`config.mk`:
```
export PLATFORM = asap7
export DESIGN_NAME = uart_tx_scheduler
export DESIGN_NICKNAME = d
export VERILOG_FILES = /design/src/rtl/uart_tx_scheduler.sv
export SDC_FILE = /design/constraint.sdc
export NUM_CORES = 1
export LEC_CHECK = 0
export BUFFER_PORTS_ARGS = -buffer_cell BUFx2_ASAP7_75t_R
export CAP_MARGIN = 30
export CELL_PAD_IN_SITES_DETAIL_PLACEMENT = 1
export CELL_PAD_IN_SITES_GLOBAL_PLACEMENT = 1
export CORE_MARGIN = 1
export CORE_UTILIZATION = 24
export CORNER = TC
export CTS_CLUSTER_DIAMETER = 40
export CTS_CLUSTER_SIZE = 30
export DETAILED_ROUTE_END_ITERATION = 16
export PLACE_DENSITY = 0.49
export SYNTH_ARGS = -nofsm -noshare
export SYNTH_HDL_FRONTEND = slang
export SYNTH_SLANG_ARGS = --single-unit
```
`constraint.sdc`:
```
# times in ps, capacitances in fF
create_clock -name clk_in -period 730 [get_ports clk_in]
set_input_delay 109.5 -clock clk_in [delete_from_list [all_inputs] [get_ports clk_in]]
set_output_delay 109.5 -clock clk_in [all_outputs]
set_load 5 [all_outputs]
```
`src/rtl/uart_tx_scheduler.sv`:
```
// Round-robin scheduler that shares one UART transmit path among NUM_REQ sources.
// Drives the baud divider enable, consumes its clock and serialises one frame per grant.
`timescale 1ns/1ps

module uart_tx_scheduler #(
    parameter int unsigned NUM_REQ    = 4,
    parameter int unsigned DATA_W     = 8,
    parameter int unsigned STOP_BITS  = 1,
    parameter int unsigned GAP_CYCLES = 16
) (
    input  logic                         clk_in,
    input  logic                         rst,
    input  logic [NUM_REQ-1:0]           req,
    input  logic [NUM_REQ*DATA_W-1:0]    data,
    output logic [NUM_REQ-1:0]           grant,
    output logic [$clog2(NUM_REQ)-1:0]   cur_id,
    output logic                         busy,
    output logic                         done,
    output logic                         transmission_state,
    input  logic                         baud_clk,
    output logic                         tx
);

    localparam int unsigned ID_W   = $clog2(NUM_REQ);
    localparam int unsigned CAND_W = ID_W + 1;
    localparam int unsigned BIT_W  = (DATA_W > 1) ? $clog2(DATA_W) : 1;
    localparam int unsigned STOP_W = 2;
    localparam int unsigned GAP_W  = (GAP_CYCLES > 1) ? $clog2(GAP_CYCLES) : 1;

    typedef enum logic [2:0] {
        IDLE  = 3'd0,
        START = 3'd1,
        DATA  = 3'd2,
        STOP  = 3'd3,
        GAP   = 3'd4
    } state_t;

    state_t              state_q, state_d;
    logic [DATA_W-1:0]   shreg, shreg_d;
    logic [BIT_W-1:0]    bit_idx, bit_idx_d;
    logic [STOP_W-1:0]   stop_cnt, stop_cnt_d;
    logic [GAP_W-1:0]    gap_cnt, gap_cnt_d;
    logic [ID_W-1:0]     rr_ptr, rr_ptr_d;
    logic [ID_W-1:0]     cur_id_d;
    logic [NUM_REQ-1:0]  grant_d;
    logic                tx_d, ts_d, busy_d, done_d;
    logic                baud_q;
    logic                bedge_c;
    logic                found_c;
    logic [ID_W-1:0]     win_c;
    logic [CAND_W-1:0]   cand_c;

    // Rising edge of the divider output, only meaningful while the divider is enabled
    assign bedge_c = baud_clk & ~baud_q & transmission_state;

    // Round-robin search starting just after the last winner, wrapping around
    always_comb begin : arb_comb
        found_c = 1'b0;
        win_c   = '0;
        cand_c  = '0;
        for (int k = 1; k <= int'(NUM_REQ); k++) begin
            cand_c = {1'b0, rr_ptr} + CAND_W'(k);
            if (cand_c >= CAND_W'(NUM_REQ)) begin
                cand_c = cand_c - CAND_W'(NUM_REQ);
            end
            if (!found_c && req[cand_c[ID_W-1:0]]) begin
                found_c = 1'b1;
                win_c   = cand_c[ID_W-1:0];
            end
        end
    end

    // Next-state and next-output logic
    always_comb begin : fsm_comb
        state_d    = state_q;
        shreg_d    = shreg;
        bit_idx_d  = bit_idx;
        stop_cnt_d = stop_cnt;
        gap_cnt_d  = gap_cnt;
        rr_ptr_d   = rr_ptr;
        cur_id_d   = cur_id;
        grant_d    = '0;
        done_d     = 1'b0;
        tx_d       = tx;
        ts_d       = transmission_state;
        busy_d     = busy;

        case (state_q)
            IDLE: begin
                if (found_c) begin
                    grant_d  = NUM_REQ'(1) << win_c;
                    shreg_d  = data[win_c*DATA_W +: DATA_W];
                    cur_id_d = win_c;
                    rr_ptr_d = win_c;
                    busy_d   = 1'b1;
                    tx_d     = 1'b0;
                    ts_d     = 1'b1;
                    state_d  = START;
                end
            end
            START: begin
                if (bedge_c) begin
                    state_d   = DATA;
                    bit_idx_d = '0;
                    tx_d      = shreg[0];
                end
            end
            DATA: begin
                if (bedge_c) begin
                    if (bit_idx == BIT_W'(DATA_W - 1)) begin
                        state_d    = STOP;
                        tx_d       = 1'b1;
                        stop_cnt_d = '0;
                    end else begin
                        shreg_d   = shreg >> 1;
                        bit_idx_d = bit_idx + BIT_W'(1);
                        tx_d      = shreg_d[0];
                    end
                end
            end
            STOP: begin
                tx_d = 1'b1;
                if (bedge_c) begin
                    if (stop_cnt == STOP_W'(STOP_BITS - 1)) begin
                        ts_d   = 1'b0;
                        done_d = 1'b1;
                        if (GAP_CYCLES == 0) begin
                            state_d = IDLE;
                            busy_d  = 1'b0;
                        end else begin
                            state_d   = GAP;
                            gap_cnt_d = '0;
                        end
                    end else begin
                        stop_cnt_d = stop_cnt + STOP_W'(1);
                    end
                end
            end
            GAP: begin
                tx_d = 1'b1;
                if (gap_cnt == GAP_W'(GAP_CYCLES - 1)) begin
                    state_d = IDLE;
                    busy_d  = 1'b0;
                end else begin
                    gap_cnt_d = gap_cnt + GAP_W'(1);
                end
            end
            default: begin
                state_d = IDLE;
                tx_d    = 1'b1;
                ts_d    = 1'b0;
                busy_d  = 1'b0;
            end
        endcase
    end

    // State and output registers; reset abandons any frame in flight
    always_ff @(posedge clk_in) begin
        if (rst) begin
            state_q            <= IDLE;
            shreg              <= '0;
            bit_idx            <= '0;
            stop_cnt           <= '0;
            gap_cnt            <= '0;
            rr_ptr             <= ID_W'(NUM_REQ - 1);
            cur_id             <= '0;
            grant              <= '0;
            done               <= 1'b0;
            tx                 <= 1'b1;
            transmission_state <= 1'b0;
            busy               <= 1'b0;
            baud_q             <= 1'b0;
        end else begin
            state_q            <= state_d;
            shreg              <= shreg_d;
            bit_idx            <= bit_idx_d;
            stop_cnt           <= stop_cnt_d;
            gap_cnt            <= gap_cnt_d;
            rr_ptr             <= rr_ptr_d;
            cur_id             <= cur_id_d;
            grant              <= grant_d;
            done               <= done_d;
            tx                 <= tx_d;
            transmission_state <= ts_d;
            busy               <= busy_d;
            baud_q             <= baud_clk;
        end
    end

    // Structural invariants of the line and the arbiter
    a_grant_onehot: assert property (@(posedge clk_in) $onehot0(grant));
    a_tx_idle_high: assert property (@(posedge clk_in) disable iff (rst)
                                     (state_q != START && state_q != DATA) |-> tx);

endmodule

```
`asap7_excerpts/config.mk`:
```
# Some lines of asap7/config.mk
# A value set with ?= is a default, which the design's own settings replace.
export DONT_USE_CELLS          = *x1p*_ASAP7* *xp*_ASAP7*
export DONT_USE_CELLS          += SDF* ICG*
export IO_PLACER_H             ?= M4
export IO_PLACER_V             ?= M5
export PLACE_DENSITY ?= 0.60
export MIN_ROUTING_LAYER       ?= M2
export MIN_CLK_ROUTING_LAYER   ?= M4
export MAX_ROUTING_LAYER       ?= M7
```
`asap7_excerpts/tech.lef`:
```
# Some lines of asap7/lef/asap7_tech_1x_201209.lef
LAYER M2
  TYPE ROUTING ;
  DIRECTION HORIZONTAL ;
  WIDTH 0.018 ;
  PITCH 0.045 0.036 ;
END M2
LAYER M3
  TYPE ROUTING ;
  DIRECTION VERTICAL ;
  PITCH 0.036 ;
  WIDTH 0.018 ;
END M3
LAYER M4
  TYPE ROUTING ;
  DIRECTION HORIZONTAL ;
  PITCH 0.048 ;
  WIDTH 0.024 ;
END M4
LAYER M5
  TYPE ROUTING ;
  DIRECTION VERTICAL ;
  PITCH 0.048 ;
  WIDTH 0.024 ;
END M5
LAYER M6
  TYPE ROUTING ;
  DIRECTION HORIZONTAL ;
  PITCH 0.064 ;
  WIDTH 0.032 ;
END M6
LAYER M7
  TYPE ROUTING ;
  DIRECTION VERTICAL ;
  PITCH 0.064 ;
  WIDTH 0.032 ;
  TYPE ROUTING ;
  DIRECTION VERTICAL ;
END M7
# Some lines of asap7/lef/asap7sc7p5t_28_R_1x_220121a.lef
SITE asap7sc7p5t
  CLASS CORE ;
  SIZE 0.054 BY 0.270 ;
END asap7sc7p5t
```
`asap7_excerpts/setRC.tcl`:
```
# Some lines of asap7/setRC.tcl
# kohm/um and fF/um, for estimates until the routed wires are extracted.
set_layer_rc -layer M2 -resistance 4.62311E-02 -capacitance 1.84542E-01
set_layer_rc -layer M3 -resistance 3.63251E-02 -capacitance 1.53955E-01
set_layer_rc -layer M4 -resistance 2.03083E-02 -capacitance 1.89434E-01
set_layer_rc -layer M5 -resistance 1.93005E-02 -capacitance 1.71593E-01
set_layer_rc -layer M6 -resistance 1.18619E-02 -capacitance 1.76146E-01
set_layer_rc -layer M7 -resistance 1.25311E-02 -capacitance 1.47030E-01
set_wire_rc -signal -resistance 3.23151E-02 -capacitance 1.73323E-01
set_wire_rc -clock -resistance 5.13971E-02 -capacitance 1.44549E-01
```
`asap7_excerpts/cells.lib`:
```
/* An excerpt, not the whole library; the values are those that the flow read. It holds, for a
   selection of cell families, the type with the most instances after synthesis of run 1. Some cells
   of the worst setup path after synthesis of run 1 are included. Some of that path's arcs have
   their delay table, in full. All files have the units and conditions of the first. Other cells,
   attributes and tables are omitted. */
/* asap7/lib/NLDM/asap7sc7p5t_INVBUF_RVT_TT_nldm_220122.lib.gz */
library (asap7sc7p5t_INVBUF_RVT_TT_nldm_211120) {
  delay_model : table_lookup;
  capacitive_load_unit (1,ff);
  leakage_power_unit : "1pW";
  time_unit : "1ps";
  voltage_unit : "1V";
  input_threshold_pct_fall : 50;
  input_threshold_pct_rise : 50;
  nom_temperature : 25;
  nom_voltage : 0.7;
  output_threshold_pct_fall : 50;
  output_threshold_pct_rise : 50;
  slew_lower_threshold_pct_fall : 10;
  slew_lower_threshold_pct_rise : 10;
  slew_upper_threshold_pct_fall : 90;
  slew_upper_threshold_pct_rise : 90;
  operating_conditions (PVT_0P7V_25C) {
    process : 1;
    temperature : 25;
    voltage : 0.7;
  }
  lu_table_template (delay_template_7x7_x1) {
    variable_1 : input_net_transition;
    variable_2 : total_output_net_capacitance;
  }
  cell (BUFx6f_ASAP7_75t_R) {
    area : 0.1458;
    pin (Y) {
      direction : output;
      function : "A";
      max_capacitance : 184.32;
      timing () {
        related_pin : "A";
        timing_sense : positive_unate;
        timing_type : combinational;
        cell_rise (delay_template_7x7_x1) {
          index_1 ("5, 10, 20, 40, 80, 160, 320");
          index_2 ("2.88, 5.76, 11.52, 23.04, 46.08, 92.16, 184.32");
          values ( \
            "14.6889, 17.1104, 21.3629, 29.3102, 44.8283, 75.684, 137.297", \
            "16.4199, 18.8364, 23.095, 31.0416, 46.5694, 77.4367, 139.047", \
            "19.7255, 22.1322, 26.3731, 34.3126, 49.7557, 80.5637, 142.182", \
            "24.7103, 27.1907, 31.4782, 39.4574, 54.9336, 85.8037, 147.427", \
            "31.5073, 34.1041, 38.4662, 46.4557, 61.9693, 92.7839, 154.335", \
            "40.4254, 43.3018, 47.886, 55.9021, 71.342, 102.21, 164.215", \
            "51.7087, 55.0676, 60.1395, 68.4044, 83.7605, 114.497, 176.085" \
          );
        }
      }
    }
    pin (A) {
      direction : input;
      capacitance : 1.20287;
    }
  }
  cell (INVx1_ASAP7_75t_R) {
    area : 0.04374;
    leakage_power () {
      value : 51.1588;
    }
    pin (Y) {
      direction : output;
      function : "!A";
      max_capacitance : 46.08;
    }
    pin (A) {
      direction : input;
      capacitance : 0.619928;
    }
  }
}
/* asap7/lib/NLDM/asap7sc7p5t_SEQ_RVT_TT_nldm_220123.lib */
library (asap7sc7p5t_SEQ_RVT_TT_nldm_220123) {
  cell (DFFHQNx1_ASAP7_75t_R) {
    area : 0.2916;
    leakage_power () {
      value : 229.737;
    }
    pin (QN) {
      direction : output;
      function : "IQN";
      max_capacitance : 46.08;
    }
    pin (CLK) {
      direction : input;
      capacitance : 0.474736;
    }
    pin (D) {
      direction : input;
      capacitance : 0.558822;
    }
    ff (IQN,IQNN) {
      clocked_on : "CLK";
      next_state : "!D";
    }
  }
}
/* asap7/lib/NLDM/asap7sc7p5t_SIMPLE_RVT_TT_nldm_211120.lib.gz */
library (asap7sc7p5t_SIMPLE_RVT_TT_nldm_211120) {
  lu_table_template (delay_template_7x7_x1) {
    variable_1 : input_net_transition;
    variable_2 : total_output_net_capacitance;
  }
  cell (AND2x2_ASAP7_75t_R) {
    area : 0.08748;
    leakage_power () {
      value : 149.786;
    }
    pin (Y) {
      direction : output;
      function : "(A * B)";
      max_capacitance : 92.16;
      timing () {
        related_pin : "B";
        timing_sense : positive_unate;
        timing_type : combinational;
        cell_rise (delay_template_7x7_x1) {
          index_1 ("5, 10, 20, 40, 80, 160, 320");
          index_2 ("1.44, 2.88, 5.76, 11.52, 23.04, 46.08, 92.16");
          values ( \
            "19.3874, 22.9997, 29.2926, 41.028, 63.9819, 109.645, 200.823", \
            "21.042, 24.6474, 30.9179, 42.684, 65.5665, 111.298, 202.421", \
            "24.0901, 27.6689, 33.958, 45.7099, 68.6626, 114.338, 205.529", \
            "29.1856, 32.8519, 39.2134, 50.9233, 73.883, 119.549, 210.757", \
            "35.9253, 39.6315, 46.0417, 57.8838, 80.9535, 126.654, 217.862", \
            "44.7857, 48.6958, 55.1477, 66.9493, 90.0904, 136.087, 227.247", \
            "55.5272, 59.9823, 66.7524, 78.5316, 101.355, 147.208, 238.648" \
          );
        }
      }
    }
    pin (A) {
      direction : input;
      capacitance : 0.483326;
    }
    pin (B) {
      direction : input;
      capacitance : 0.526322;
    }
  }
}
```
=== Yosys cells after proc, flatten, opt, wreduce, memory -nomap -nowiden ===
Index checks and enable logic that the tools add are counted.

* Multipliers: 0
* $add $sub $neg: 11
* Shift-type cells: 2
* Order comparisons: 8
* Muxes and demuxes: 57
* Bitwise gates (word level): 9
* Reduce and logical (&&, ||, !) cells: 25
* Eq/ne operators: 16
* Div/mod/pow operators: 0

{| class="wikitable"
|+ Operators by type and width
! cell !! count
|-
| 32-bit by 6-bit indexed part select with 8-bit output || 1
|-
| 3-bit two-way mux || 10
|-
| 2-bit two-way mux || 12
|-
| 8-bit two-way mux || 3
|-
| 2-bit inequality test (second input constant) || 10
|-
| 1-bit two-way mux || 17
|-
| 8-bit case mux with 2 select lines || 1
|-
| 4-bit AND reduction || 4
|-
| 3-bit case mux with 5 select lines || 1
|-
| 3-bit greater-or-equal comparator (second input constant) || 4
|-
| 2-bit by 3-bit less-than comparator with 1-bit output (second input constant) || 4
|-
| 4-bit two-way mux || 3
|-
| 3-bit OR reduction || 4
|-
| 1-bit case mux with 3 select lines || 3
|-
| 1-bit binary-select mux with 2-bit select || 4
|-
| 4-bit case mux with 2 select lines || 1
|-
| 2-bit nonzero test || 4
|-
| 2-bit by 1-bit subtractor with 2-bit output (second input constant) || 4
|-
| 1-bit inverter || 7
|-
| 7-bit AND reduction || 1
|-
| 2-bit by 2-bit adder with 3-bit output (second input constant) || 2
|-
| 3-bit by 2-bit equality test with 1-bit output (second input constant) || 2
|-
| 3-bit equality test (second input constant) || 2
|-
| 3-bit case mux with 2 select lines || 1
|-
| 17 further kinds || 23
|}

* Bits in latches: 0
* Register bits: 33
* Bits of input ports: 39
* ROM bits: 0
* Bits in writable memories: 0
* Logic and storage cells: 141
* Memories kept: 0
* Output and inout bits: 10

=== Longest topological paths before layout ===
Gate-level depths: netlist of run 1.

* Word-level depth: 18
* Mapped depth: 10
* Mapped depth without buffers: 6

=== Least setup slack after synthesis of run 1 ===
No wires, ideal clock.

* Kind: input-to-reg
* Start point: input port req[1]
* End point: register shreg[6]
* Stages: 7
* Setup slack: 411.4 ps
* Path buffers: 1
* Data required time: 710.3 ps
* Arrival: 298.9 ps
* Library setup time: 19.7 ps
* Path through: AND2x2 > AO21x1 > AOI221x1 > BUFx6f > AND2x2 > OA21x2 > OA31x2

* Word-level cells in the longest chain between the ends: 15
* Elaborated cells between the ends (all ways): 27
* Classes of those cells: 1 x eq/ne; 1 x shift; 18 x mux; 7 x reduce/logical

{| class="wikitable"
|+ RTL lines
! what !! line !! text
|-
| from (decl) || 13 || <nowiki>input logic [NUM_REQ-1:0] req,</nowiki>
|-
| 1-bit binary-select mux with 2-bit select || 66 || <nowiki>if (!found_c && req[cand_c[ID_W-1:0]]) begin</nowiki>
|-
| 1-bit two-way mux (implied by the code) || 66 ||
|-
| 1-bit two-way mux || 66 ||
|-
| 1-bit zero test || 66 ||
|-
| 1-bit logical AND || 66 ||
|-
| 1-bit two-way mux || 66 ||
|-
| 1-bit zero test || 66 ||
|-
| 1-bit logical AND || 66 ||
|-
| 1-bit two-way mux || 66 ||
|-
| 1-bit zero test || 66 ||
|-
| 1-bit logical AND || 66 ||
|-
| 2-bit two-way mux || 66 ||
|-
| 32-bit by 6-bit indexed part select with 8-bit output || 92 || <nowiki>shreg_d = data[win_c*DATA_W +: DATA_W];</nowiki>
|-
| 8-bit two-way mux || 90 || <nowiki>if (found_c) begin</nowiki>
|-
| 8-bit case mux with 2 select lines || 88 || <nowiki>case (state_q)</nowiki>
|-
| to (signal assigned) || 175 || <nowiki>shreg <= shreg_d;</nowiki>
|-
| to (decl) || 39 || <nowiki>logic [DATA_W-1:0] shreg, shreg_d;</nowiki>
|}

Several ways; a longest one is shown, not always the timed one. The select of a mux whose other input is x is not followed.
A chain may end at the register's enable or synchronous reset.

=== Worst setup path after layout of run 1 ===
* Start point: register state_q[0]
* End point: register shreg[5]

* Word-level cells in the longest chain between the ends: 3
* Elaborated cells between the ends (all ways): 8
* Classes of those cells: 4 x eq/ne; 1 x mux; 3 x reduce/logical

{| class="wikitable"
|+ RTL lines
! what !! line !! text
|-
| from (decl) || 38 || <nowiki>state_t state_q, state_d;</nowiki>
|-
| from (signal assigned) || 174 || <nowiki>state_q <= state_d;</nowiki>
|-
| 3-bit by 2-bit equality test with 1-bit output or 3-bit zero test (tied branches) || 88 ||
|-
| 2-bit inequality test (no source line) or 2-bit nonzero test (tied branches) || -- ||
|-
| 4-bit AND reduction (no source line) || -- ||
|}

Several ways; a longest one is shown, not always the timed one.

=== Use of the excerpt's cells after synthesis of run 1 ===
{| class="wikitable"
|+ Cells by type
! cell !! count !! area of all instances (um^2)
|-
| DFFHQNx1 || 33 || 9.623
|-
| AND2x2 || 29 || 2.537
|-
| INVx1 || 26 || 1.137
|-
| BUFx6f || 6 || 0.875
|-
| other types (32) || 159 || 17.219
|-
| all cells || 253 || 31.391
|}

=== Slew, load and delay along the worst setup path after synthesis of run 1 ===
No wires, ideal clock.

* Kind: input-to-reg
* Input arrival: 109.5 ps

{| class="wikitable"
|+ Arcs
! cell !! arc !! edges !! slew at the input (ps) !! load capacitance (fF) !! cell delay (ps)
|-
| AND2x2 || B->Y || fall->fall || 0.0 || 0.57 || 15.5
|-
| AO21x1 || B->Y || fall->fall || 8.4 || 1.40 || 24.5
|-
| AOI221x1 || B1->Y || fall->rise || 14.4 || 6.21 || 47.6
|-
| BUFx6f || A->Y || rise->rise || 89.4 || 6.20 || 35.5
|-
| AND2x2 || B->Y || rise->rise || 15.9 || 0.55 || 20.6
|-
| OA21x2 || A1->Y || rise->rise || 8.1 || 0.87 || 20.5
|-
| OA31x2 || A2->Y || rise->rise || 10.4 || 0.56 || 25.1
|}

* Arrival: 298.9 ps
* Data required time: 710.3 ps
* Setup slack: 411.4 ps

==> results of run 1 <==
==> critical path, cell delays in order (launching register included) <==
cell and delay (ps):
DFFHQNx1 91, NAND2x2 34, OR2x2 67, OAI21x1 19
OR3x1 83, AOI21x1 26, OA31x2 32
==> cell usage after synthesis (4+ instances only) <==
master,n
AND2x2,29
BUFx6f,6
BUFx2,5
AOI21x1,11
OR4x1,6
AO21x1,14
OA21x2,11
NAND2x1,10
DFFHQNx1,33
OA31x2,7
AND4x1,7
OR3x1,18
INVx1,26
AND4x2,8
AND3x1,10
OAI21x1,4
NOR2x1,17
==> worst min path at each step <==
stage | end | cells after the start
after CTS | bit_idx[1]$_SDFFE_PP0P_ | 1
final | bit_idx[1]$_SDFFE_PP0P_ | 1
after global placement | bit_idx[1]$_SDFFE_PP0P_ | 1
after floorplan | bit_idx[1]$_SDFFE_PP0P_ | 1
after detailed placement | bit_idx[1]$_SDFFE_PP0P_ | 1
after global routing | cur_id[0]$_SDFFE_PP0P_ | 2
==> power groups by stage <==
stage	clock [mW]	combinational, mW	sequential (mW)
after global placement	0	0.133	0.0925
after detailed placement	0	0.133	0.0925
after global routing	0.0367	0.139	0.0913
final	0.0337	0.131	0.0902
after CTS	0.0352	0.133	0.0903
after floorplan	0	0.134	0.0872
==> flip-flops by register name, summed over array words and instances, names as in the netlist <==
signal,count
shreg,8
gap_cnt,4
grant,4
bit_idx,3
state_q,3
cur_id,2
rr_ptr,2
stop_cnt,2
baud_q,1
busy,1
done,1
transmission_state,1
tx,1
==> through the flow <==
stage / hold slack [ps] / utilization, % / cell area, um^2 / total power, mW / setup slack [ps]
CTS: 64.8 / 28.0 / 36.2 / 0.258 / 357
detailed placement: 63.6 / 27.4 / 35.5 / 0.225 / 326
floorplan: 59.2 / - / 31.4 / 0.221 / 411
global route: 69.9 / 28.0 / 36.2 / 0.267 / 343
global placement: 62.5 / 27.4 / 35.5 / 0.225 / 326
finish: 64.2 / 28.0 / 36.2 / 0.255 / 361
==> kinds of logic after synthesis <==
group | count (synthesis) | synth area share (%)
XOR/XNOR | 1 | 0.511
AND/OR/NAND/NOR | 113 | 33.8
flip-flops | 33 | 30.7
buffers and inverters | 43 | 9.80
AO/OA/AOI/OAI | 63 | 25.3
==> layout make-up <==
cell class	instances	area [um^2]
clock buffers	7	0.700
fillers	727	93.0
inverters	27	1.20
multi-input cells	177	18.7
flip-flops and latches	33	9.62
well taps	84	2.45
repair buffers	48	3.50
==> routing by layer <==
layer / up-vias / wire, um / track usage (%)
M1: 959 / - / -
M2: 1232 / 300 / 10.8
M3: 92 / 301 / 8.82
M4: 23 / 61 / 2.66
M5: 0 / 20 / 1.42
M6: 0 / 0 / 0
M7: - / 0 / 0
==> summary.md, run 1 <==
| Metric | Value |
|---|---|
| Placeable Area | 129 um^2 |
| Post_cts resized | 0 |
| CTS Hold Bufs | 0 |
| Hold Crit Class | flip-flop to flip-flop |
| Most common cell after layout, fill and taps aside | BUFx2 |
| CTS Buf Count | 5 |
| IO Count | between 40 and 50 |
| Final min period | 369 ps |
| # DRC | 0 |
| Synthesized Nets | slightly below 300 |
| Routed vias | 2306 |
| Syn avg cell area | 0.124 um^2 |
| Clk sink count | 33 |
| Clock power share | 13.2% |
| WS Path Type | flip-flop to flip-flop |
| Chip width | 13.4 um |
| Site row count | 42 |
| Worst vdd ir | 1.01 mV |
| Placed insts | 369 |
| Die area | 181 um^2 |
| Most frequent cells in the layout | BUFx2 (49), DFFHQNx1 (33), AND2x2 (29) |
| Final hold viol count | 0 |
| Crit Reg-Reg Startpoint | state_q[0]$_SDFFE_PP0P_ |
| Comb power frac | 51.4% |
| Req. time, crit path | 773 ps |
| P&R area growth vs syn | 15.2% |
| Starting Density | 24.3% |
| Routed WL per cell | 1.82 um |
| CP arrival | approximately 410 ps |
| Final Net Count | 331 |
| Status | finished clean |
| Leak | 29.5 nW |
| Measured slew at the worst slew-check pin | 209 ps |
| GRT Util Overall | 4.83% |
| Async SR Flop Fraction | 0% |
| Synth area leaders | DFFHQNx1 (31%), AND2x2 (8.1%), OR3x1 (5.0%), OA31x2 (4.9%), NOR2x1 (4.7%) |
| CP Max Fanout | 26 |
| Layout Cells excl Fill | approximately 380 |
| Clk root buf | BUFx4 |
| Setup crit end | shreg[5]$_SDFFE_PP0P_ |
| Routed Wire Length | just under 700 um |
| Clock-pin slew on the worst setup and hold paths | 20 ps |
| H-tree levels | 2 |
| Final max-slew violation count | 0 |
| NetSw | 0.101 mW |
| Critical Path Source Type | flip-flop |
| Final setup TNS | 0 ps |
| HPWL after detailed placement | about 510 um |
| DR iter-0 viols | slightly above 40 |
| Reg2reg path depth | 6 |
| Flop pwr share | approximately 35% |
| Layout cell share with drive strength beyond 1 | 42.1% |
| Max clock buf depth | 2 |
| HP Start | bit_idx[1]$_SDFFE_PP0P_ |
| Synthesized area | between 30 and 40 um^2 |
| Area share of the largest cell type after synthesis | 30.7% |
| # diodes | 0 |
| P_int | 0.154 mW |
| #FFs+latches synth | 33 |
| Worst-skew pair later-pin latency | 54 ps |
| First-pass DRT Iterations | 3 |
| Die height | approximately 13 um |
| I/O Buffers | 48 |
| CTS tree | built |
| Synth cell types | 36 |
| Post-route ant nets | 0 |
| Setup bufs post-CTS | 0 |
| Max Cap Viol | 0 |
| Final Wtd Congestion | 0.513 |
| Vias in the first global route | around 2300 |
| Dominant cell type by area after synthesis | DFFHQNx1 |
| R2R setup slack | ~360 ps |
| Period Utilization, post-route | 50.5% |
| CP Capture Type | flip-flop |
| Post-DR vias/cell | 6.13 |
| Synthesized instance count | 253 |
| Net Sw Frac | 39.7% |
| Pwr Density | 7050 nW/um^2 |
| Warnings from Yosys | 1 |
| R2R Path End | shreg[5]$_SDFFE_PP0P_ |
| Seq/Total Area, Yosys | 30.7% |
| RSZ-0062 raised after global routing | no |
| Largest net degree at the start of global routing | 27 |
| First-pass GRT wire length | 1110 um |
| Worst Skew | ~3.1 ps |
| Final setup violation count | 0 |
| Top FF cell, synth | DFFHQNx1 |
| GRT overflow | 0 |
| Fmax | 2710 MHz |
| Slew margin rel. | 34.8% |
| Crit path launch | state_q[0]$_SDFFE_PP0P_ |
No activity file was read; power rests on OpenSTA's default activity.
==> inputs of run 2 (changes only) <==
--- a/config.mk
+++ b/config.mk
@@ -15,7 +15,7 @@
 export CTS_CLUSTER_DIAMETER = 40
 export CTS_CLUSTER_SIZE = 30
 export DETAILED_ROUTE_END_ITERATION = 16
-export PLACE_DENSITY = 0.49
+export PLACE_DENSITY = 0.51
 export SYNTH_ARGS = -nofsm -noshare
 export SYNTH_HDL_FRONTEND = slang
 export SYNTH_SLANG_ARGS = --single-unit
==> constraint.sdc (replaced) <==
# times in ps, capacitances in fF
create_clock -name clk_in -period 300 [get_ports clk_in]
set_input_delay 45 -clock clk_in [delete_from_list [all_inputs] [get_ports clk_in]]
set_output_delay 45 -clock clk_in [all_outputs]
set_load 5 [all_outputs]
==> run 2 against run 1 <==
  * Worst hold slack worse by 55 ps
  * Power increased to 2.7 times the previous value
  * Critical path depth unchanged
  * Clock power grew to 4.2 times the previous value
  * Register-to-register slack worse by 340 ps
  * Sequential power is 140% higher
==> summary.md, run 2 (synthesized netlist as in run 1, its figures left out) <==
| Metric | Value |
|---|---|
| Status | finished clean |
| HPWL after detailed placement | roughly 520 um |
| Flip-flop count of the largest register after layout | 8 |
| I/O Buffers | 48 |
| Max Cap Viol | 0 |
| Pwr Density | 18300 nW/um^2 |
| First-pass GRT wire length | 1130 um |
| Final hold viol count | 0 |
| Starting Density | 24.3% |
| Worst-skew pair later-pin latency | 56 ps |
| # diodes | 0 |
| Largest Register | shreg |
| Routed Wire Length | 693 um |
| WHS | 9.57 ps |
| Slew margin rel. | 77.7% |
| Post-route ant nets | 0 |
| RSZ-0062 raised after global routing | no |
| WS Path Type | flip-flop to flip-flop |
| H-tree levels | 2 |
| Final min period | between 200 and 300 ps |
| Most frequent cells in the layout | BUFx2 (48), DFFHQNx1 (33), AND2x2 (29) |
| Die height | 13.4 um |
| Setup bufs post-CTS | 0 |
| Final setup TNS | 0 ps |
| Post_cts resized | 0 |
| Post-DR vias/cell | about 6.0 |
| DR iter-0 viols | between 50 and 60 |
| Routed WL per cell | 1.78 um |
| Hold Crit Class | input port to flip-flop |
| Leak | 33.0 nW |
| Final Wtd Congestion | 0.516 |
| Clk root buf | BUFx4 |
| Crit-path max cell delay | roughly 73 ps |
| Fmax | 3540 MHz |
| Most common cell after layout, fill and taps aside | BUFx2 |
| # DRC | 0 |
| Routed vias | around 2300 |
| IO Count | 49 |
| Buf+Inv Stages, Crit Path | 0 |
| CP max-delay cell | DFFHQNx1 |
| CP Max Fanout | 19 |
| Max clock buf depth | 2 |
| Worst path cell trace | AND2x2 -> AO21x1 -> AO221x2 -> AND4x1 -> OR3x1 -> OA31x2 |
| Final Net Count | between 300 and 400 |
| Worst vdd ir | between 3 and 4 mV |
| Chip width | 13.4 um |
| Worst Skew | 3.11 ps |
| CTS Buf Count | 5 |
| Largest regs | shreg (8), gap_cnt (4), grant (4) |
| Site row count | 42 |
| CTS Hold Bufs | 0 |
| Clk sink count | 33 |
| Measured slew at the worst slew-check pin | 71.2 ps |
| P&R area growth vs syn | 21.5% |
| Final setup violation count | 0 |
| Largest net degree at the start of global routing | 22 |
| Die area | 181 um^2 |
| Req. time, crit path | roughly 350 ps |
| Clock-pin slew on the worst setup and hold paths | 23 ps |
| CP arrival | 335 ps |
| Period Utilization, post-route | 94.2% |
| CP Capture Type | flip-flop |
| Final max-slew violation count | 0 |
| Vias in the first global route | approximately 2300 |
| GRT overflow | 0 |
| Fillers | 736 |
| Top Family by Delay on Critical Path | compound AO/OA/AOI/OAI gates |
| GRT Util Overall | 4.88% |
| Placeable Area | 129 um^2 |
| First-pass DRT Iterations | 2 |
| Layout cell share with drive strength beyond 1 | approximately 45% |
| CTS tree | built |
| Critical Path Source Type | flip-flop |
[run 2: changes by cell type in the layout (fill, tap and decap cells not counted), sizes merged]
| cell | delta |
|---|---|
| BUF | +14 |
[run 2: layout make-up]
cell class	instances	area [um^2]	share of cell area [%]
multi-input cells	177	18.7	49.0
flip-flops and latches	33	9.62	25.2
well taps	84	2.45	6.42
inverters	27	1.20	3.14
repair buffers	61	4.81	12.6
clock buffers	8	1.36	3.56
[run 2: metrics by stage]
stage | utilization [%] | worst slack (ps) | total power [mW] | cells | instance area (um^2)
after floorplan | - | 12.2 | 0.538 | 253 | 31.4
after global placement | 28.5 | 17.0 | 0.568 | 382 | 36.8
after detailed placement | 28.5 | 14.0 | 0.569 | 382 | 36.8
after CTS | 29.5 | 16.8 | 0.706 | 390 | 38.1
after global routing | 29.5 | 8.19 | 0.728 | 390 | 38.1
final | 29.5 | 17.4 | 0.699 | 390 | 38.1
[run 2: metal layers]
metal  vias to the layer above  routed length (um)  GRT usage (%)
M5                           0                  19           1.25
M6                           0                   0              0
M7                           -                   0              0
M2                        1241                 315           11.4
M4                          22                  53           2.60
M1                         986                   -              -
M3                          93                 305           8.75
[run 2: worst paths after layout]
kind / start / end / slack (ps) / cells after the start
worst max register to register: rr_ptr[1]$_SDFFE_PP1P_ / shreg[2]$_SDFFE_PP0P_ / 17 / 6
worst min register to register: bit_idx[1]$_SDFFE_PP0P_ / bit_idx[1]$_SDFFE_PP0P_ / 63 / 1
worst max-delay path: rr_ptr[1]$_SDFFE_PP1P_ / shreg[2]$_SDFFE_PP0P_ / 17 / 6
worst min-delay path: baud_clk / baud_q$_SDFF_PP0_ / 10 / 2
[run 2: report_power, final]
| group | total [mW] | switching, mW | internal (mW) |
|---|---|---|---|
| clock | 0.140 | 0.0488 | 0.0909 |
| combinational | 0.347 | 0.181 | 0.166 |
| sequential | 0.212 | 0.0269 | 0.185 |
==> inputs of run 3 (changes only) <==
--- a/config.mk
+++ b/config.mk
@@ -16,6 +16,7 @@
 export CTS_CLUSTER_SIZE = 30
 export DETAILED_ROUTE_END_ITERATION = 16
 export PLACE_DENSITY = 0.51
+export SETUP_SLACK_MARGIN = 30.0
 export SYNTH_ARGS = -nofsm -noshare
 export SYNTH_HDL_FRONTEND = slang
 export SYNTH_SLANG_ARGS = --single-unit
==> run 3 against run 2 <==
  * Critical path type unchanged
  * Sequential share of layout area is 0.46 points lower
  * Worst setup slack better by 7.9 ps
  * Power is 2.9% lower
  * Die area stayed put
  * Routed wire length is 6.8% higher
  * Design area is 2.0% higher
  * Global-route usage is 0.30 points higher
  * Core utilization is 0.60 points higher
  * First-iteration DRC count is 12% lower
  * Clock skew is 0.20 ps higher
  * Non-clock buffer count is 11 higher
==> summary.md, run 3 (synthesized netlist as in run 1, its figures left out) <==
| Metric | Value |
|---|---|
| Die area | 181 um^2 |
| Fmax | 3640 MHz |
| Routed Wire Length | 740 um |
| GRT Util Overall | 5.18% |
| Final max-slew violation count | 0 |
| CP Capture Type | flip-flop |
| Largest net degree at the start of global routing | 22 |
| CP Max Fanout | 18 |
| Final Power | between 0.6 and 0.7 mW |
| Clk root buf | BUFx4 |
| GRT overflow | 0 |
| HPWL after detailed placement | 524 um |
| Slew margin rel. | 79.7% |
| CTS Buf Count | 5 |
| HP Start | baud_clk |
| DR iter-0 viols | 50 |
| Top Family by Delay on Critical Path | simple AND/OR/NAND/NOR gates |
| Routed WL per cell | 1.85 um |
| # diodes | 0 |
| Final Wtd Congestion | 0.512 |
| H-tree levels | 2 |
| Final setup violation count | 0 |
| Final Net Count | ~360 |
| Layout cell share with drive strength beyond 1 | 47.3% |
| Die height | approximately 13 um |
| Most frequent cells in the layout | BUFx2 (48), DFFHQNx1 (32), AND2x2 (28) |
| IO Count | 49 |
| Most common cell after layout, fill and taps aside | BUFx2 |
| Chip width | about 13 um |
| P&R area growth vs syn | 23.9% |
| Final hold viol count | 0 |
| Post-DR vias/cell | approximately 6.0 |
| I/O Buffers | 48 |
| Crit-path max cell delay | 68 ps |
| CTS tree | built |
| Placed insts | around 380 |
| Post-Place Worst Slack | 13.5 ps |
| Site row count | 42 |
| # DRC | 0 |
| Req. time, crit path | roughly 340 ps |
| CP arrival | roughly 320 ps |
| Worst-skew pair later-pin latency | 56 ps |
| Crit path launch | rr_ptr[1]$_SDFFE_PP1P_ |
| CP max-delay cell | DFFHQNx1 |
| Routed vias | 2399 |
| Setup ws final | ~25 ps |
| Measured slew at the worst slew-check pin | roughly 65 ps |
| Max clock buf depth | 2 |
| Starting Density | 24.3% |
| RSZ-0062 raised after global routing | yes |
| Final setup TNS | 0 ps |
| Period Utilization, post-route | 91.6% |
| Placeable Area | ~130 um^2 |
| Critical Path Source Type | flip-flop |
| Max Cap Viol | 0 |
| Flip-flop count of the largest register after layout | 8 |
| Final min period | between 200 and 300 ps |
| Leak | 34.3 nW |
| Crit Reg-Reg Startpoint | rr_ptr[1]$_SDFFE_PP1P_ |
| Hold Crit Class | input port to flip-flop |
| Worst path cell trace | AND2x2 -> AO21x1 -> AOI221x1 -> BUFx6f -> AND4x2 -> OR3x1 -> OA31x2 |
| Worst Skew | 3.31 ps |
| Worst vdd ir | 2.61 mV |
| Clk sink count | 33 |
| Status | finished clean |
| Post-route ant nets | 0 |
| Largest regs | shreg (8), gap_cnt (4), grant (4) |
| Clock-pin slew on the worst setup and hold paths | 23 ps |
| Pwr Density | 17400 nW/um^2 |
| First-pass GRT wire length | 1190 um |
| Vias in the first global route | 2396 |
| Largest Register | shreg |
| WS Path Type | flip-flop to flip-flop |
| Layout Cells excl Fill | 401 |
| First-pass DRT Iterations | 3 |
| Buf+Inv Stages, Crit Path | 1 |
[run 3: cell types whose count changed in the layout (fill, tap and decap cells not counted), sizes merged]
| cell | before | now |
|---|---|---|
| INV | 27 | 28 |
| AO221 | 3 | 4 |
| BUF | 69 | 78 |
[run 3: worst paths after layout]
path | to | slack [ps] | depth (start not counted)
hold / removal | baud_q$_SDFF_PP0_ | 11 | 2
setup reg to reg | shreg[3]$_SDFFE_PP0P_ | 25 | 7
setup / recovery | shreg[3]$_SDFFE_PP0P_ | 25 | 7
hold reg to reg | bit_idx[1]$_SDFFE_PP0P_ | 63 | 1
[run 3: layout make-up]
class / instances / area (um^2)
clock inverter: 1 / 0.0729
sequential: 33 / 9.64
fill: 756 / 90.3
clock buffer: 6 / 0.714
tap: 84 / 2.45
timing repair buffer: 72 / 5.86
multi-input combinational: 178 / 19.0
inverter: 27 / 1.20
[run 3: per-layer routing]
| metal | vias to the layer above | GRT usage (%) | wire length (um) |
|---|---|---|---|
| M7 | - | 0 | 0 |
| M6 | 0 | 0 | 0 |
| M5 | 0 | 1.48 | 21 |
| M4 | 21 | 2.42 | 59 |
| M3 | 101 | 9.78 | 337 |
| M2 | 1264 | 11.6 | 321 |
| M1 | 1013 | - | - |
[run 3: what timing repair did]
| action | 4_1_cts | 5_1_grt |
|---|---|---|
| gates resized for setup | 3 | 1 |
| setup buffers | 6 | 5 |
| pin swaps | 0 | 0 |
| hold buffers | 0 | 0 |
| cloned | 1 | 0 |
| endpoints found under the setup margin | 8 | 12 |
[run 3: through the flow]
| step | hold slack [ps] | instance area [um^2] | util [%] |
|---|---|---|---|
| after floorplan | 51.0 | 31.4 | - |
| final | 11.3 | 38.9 | 30.1 |
| after global placement | 62.5 | 36.9 | 28.5 |
| after detailed placement | 62.9 | 36.9 | 28.5 |
| after CTS | 10.8 | 38.4 | 29.8 |
| after global routing | 9.48 | 38.9 | 30.1 |
[run 3: where the power goes]
group          leakage, nW  switching [mW]  internal (mW)
clock network        0.981          0.0472         0.0455
registers             7.42          0.0262          0.185
logic                 25.9           0.191          0.184
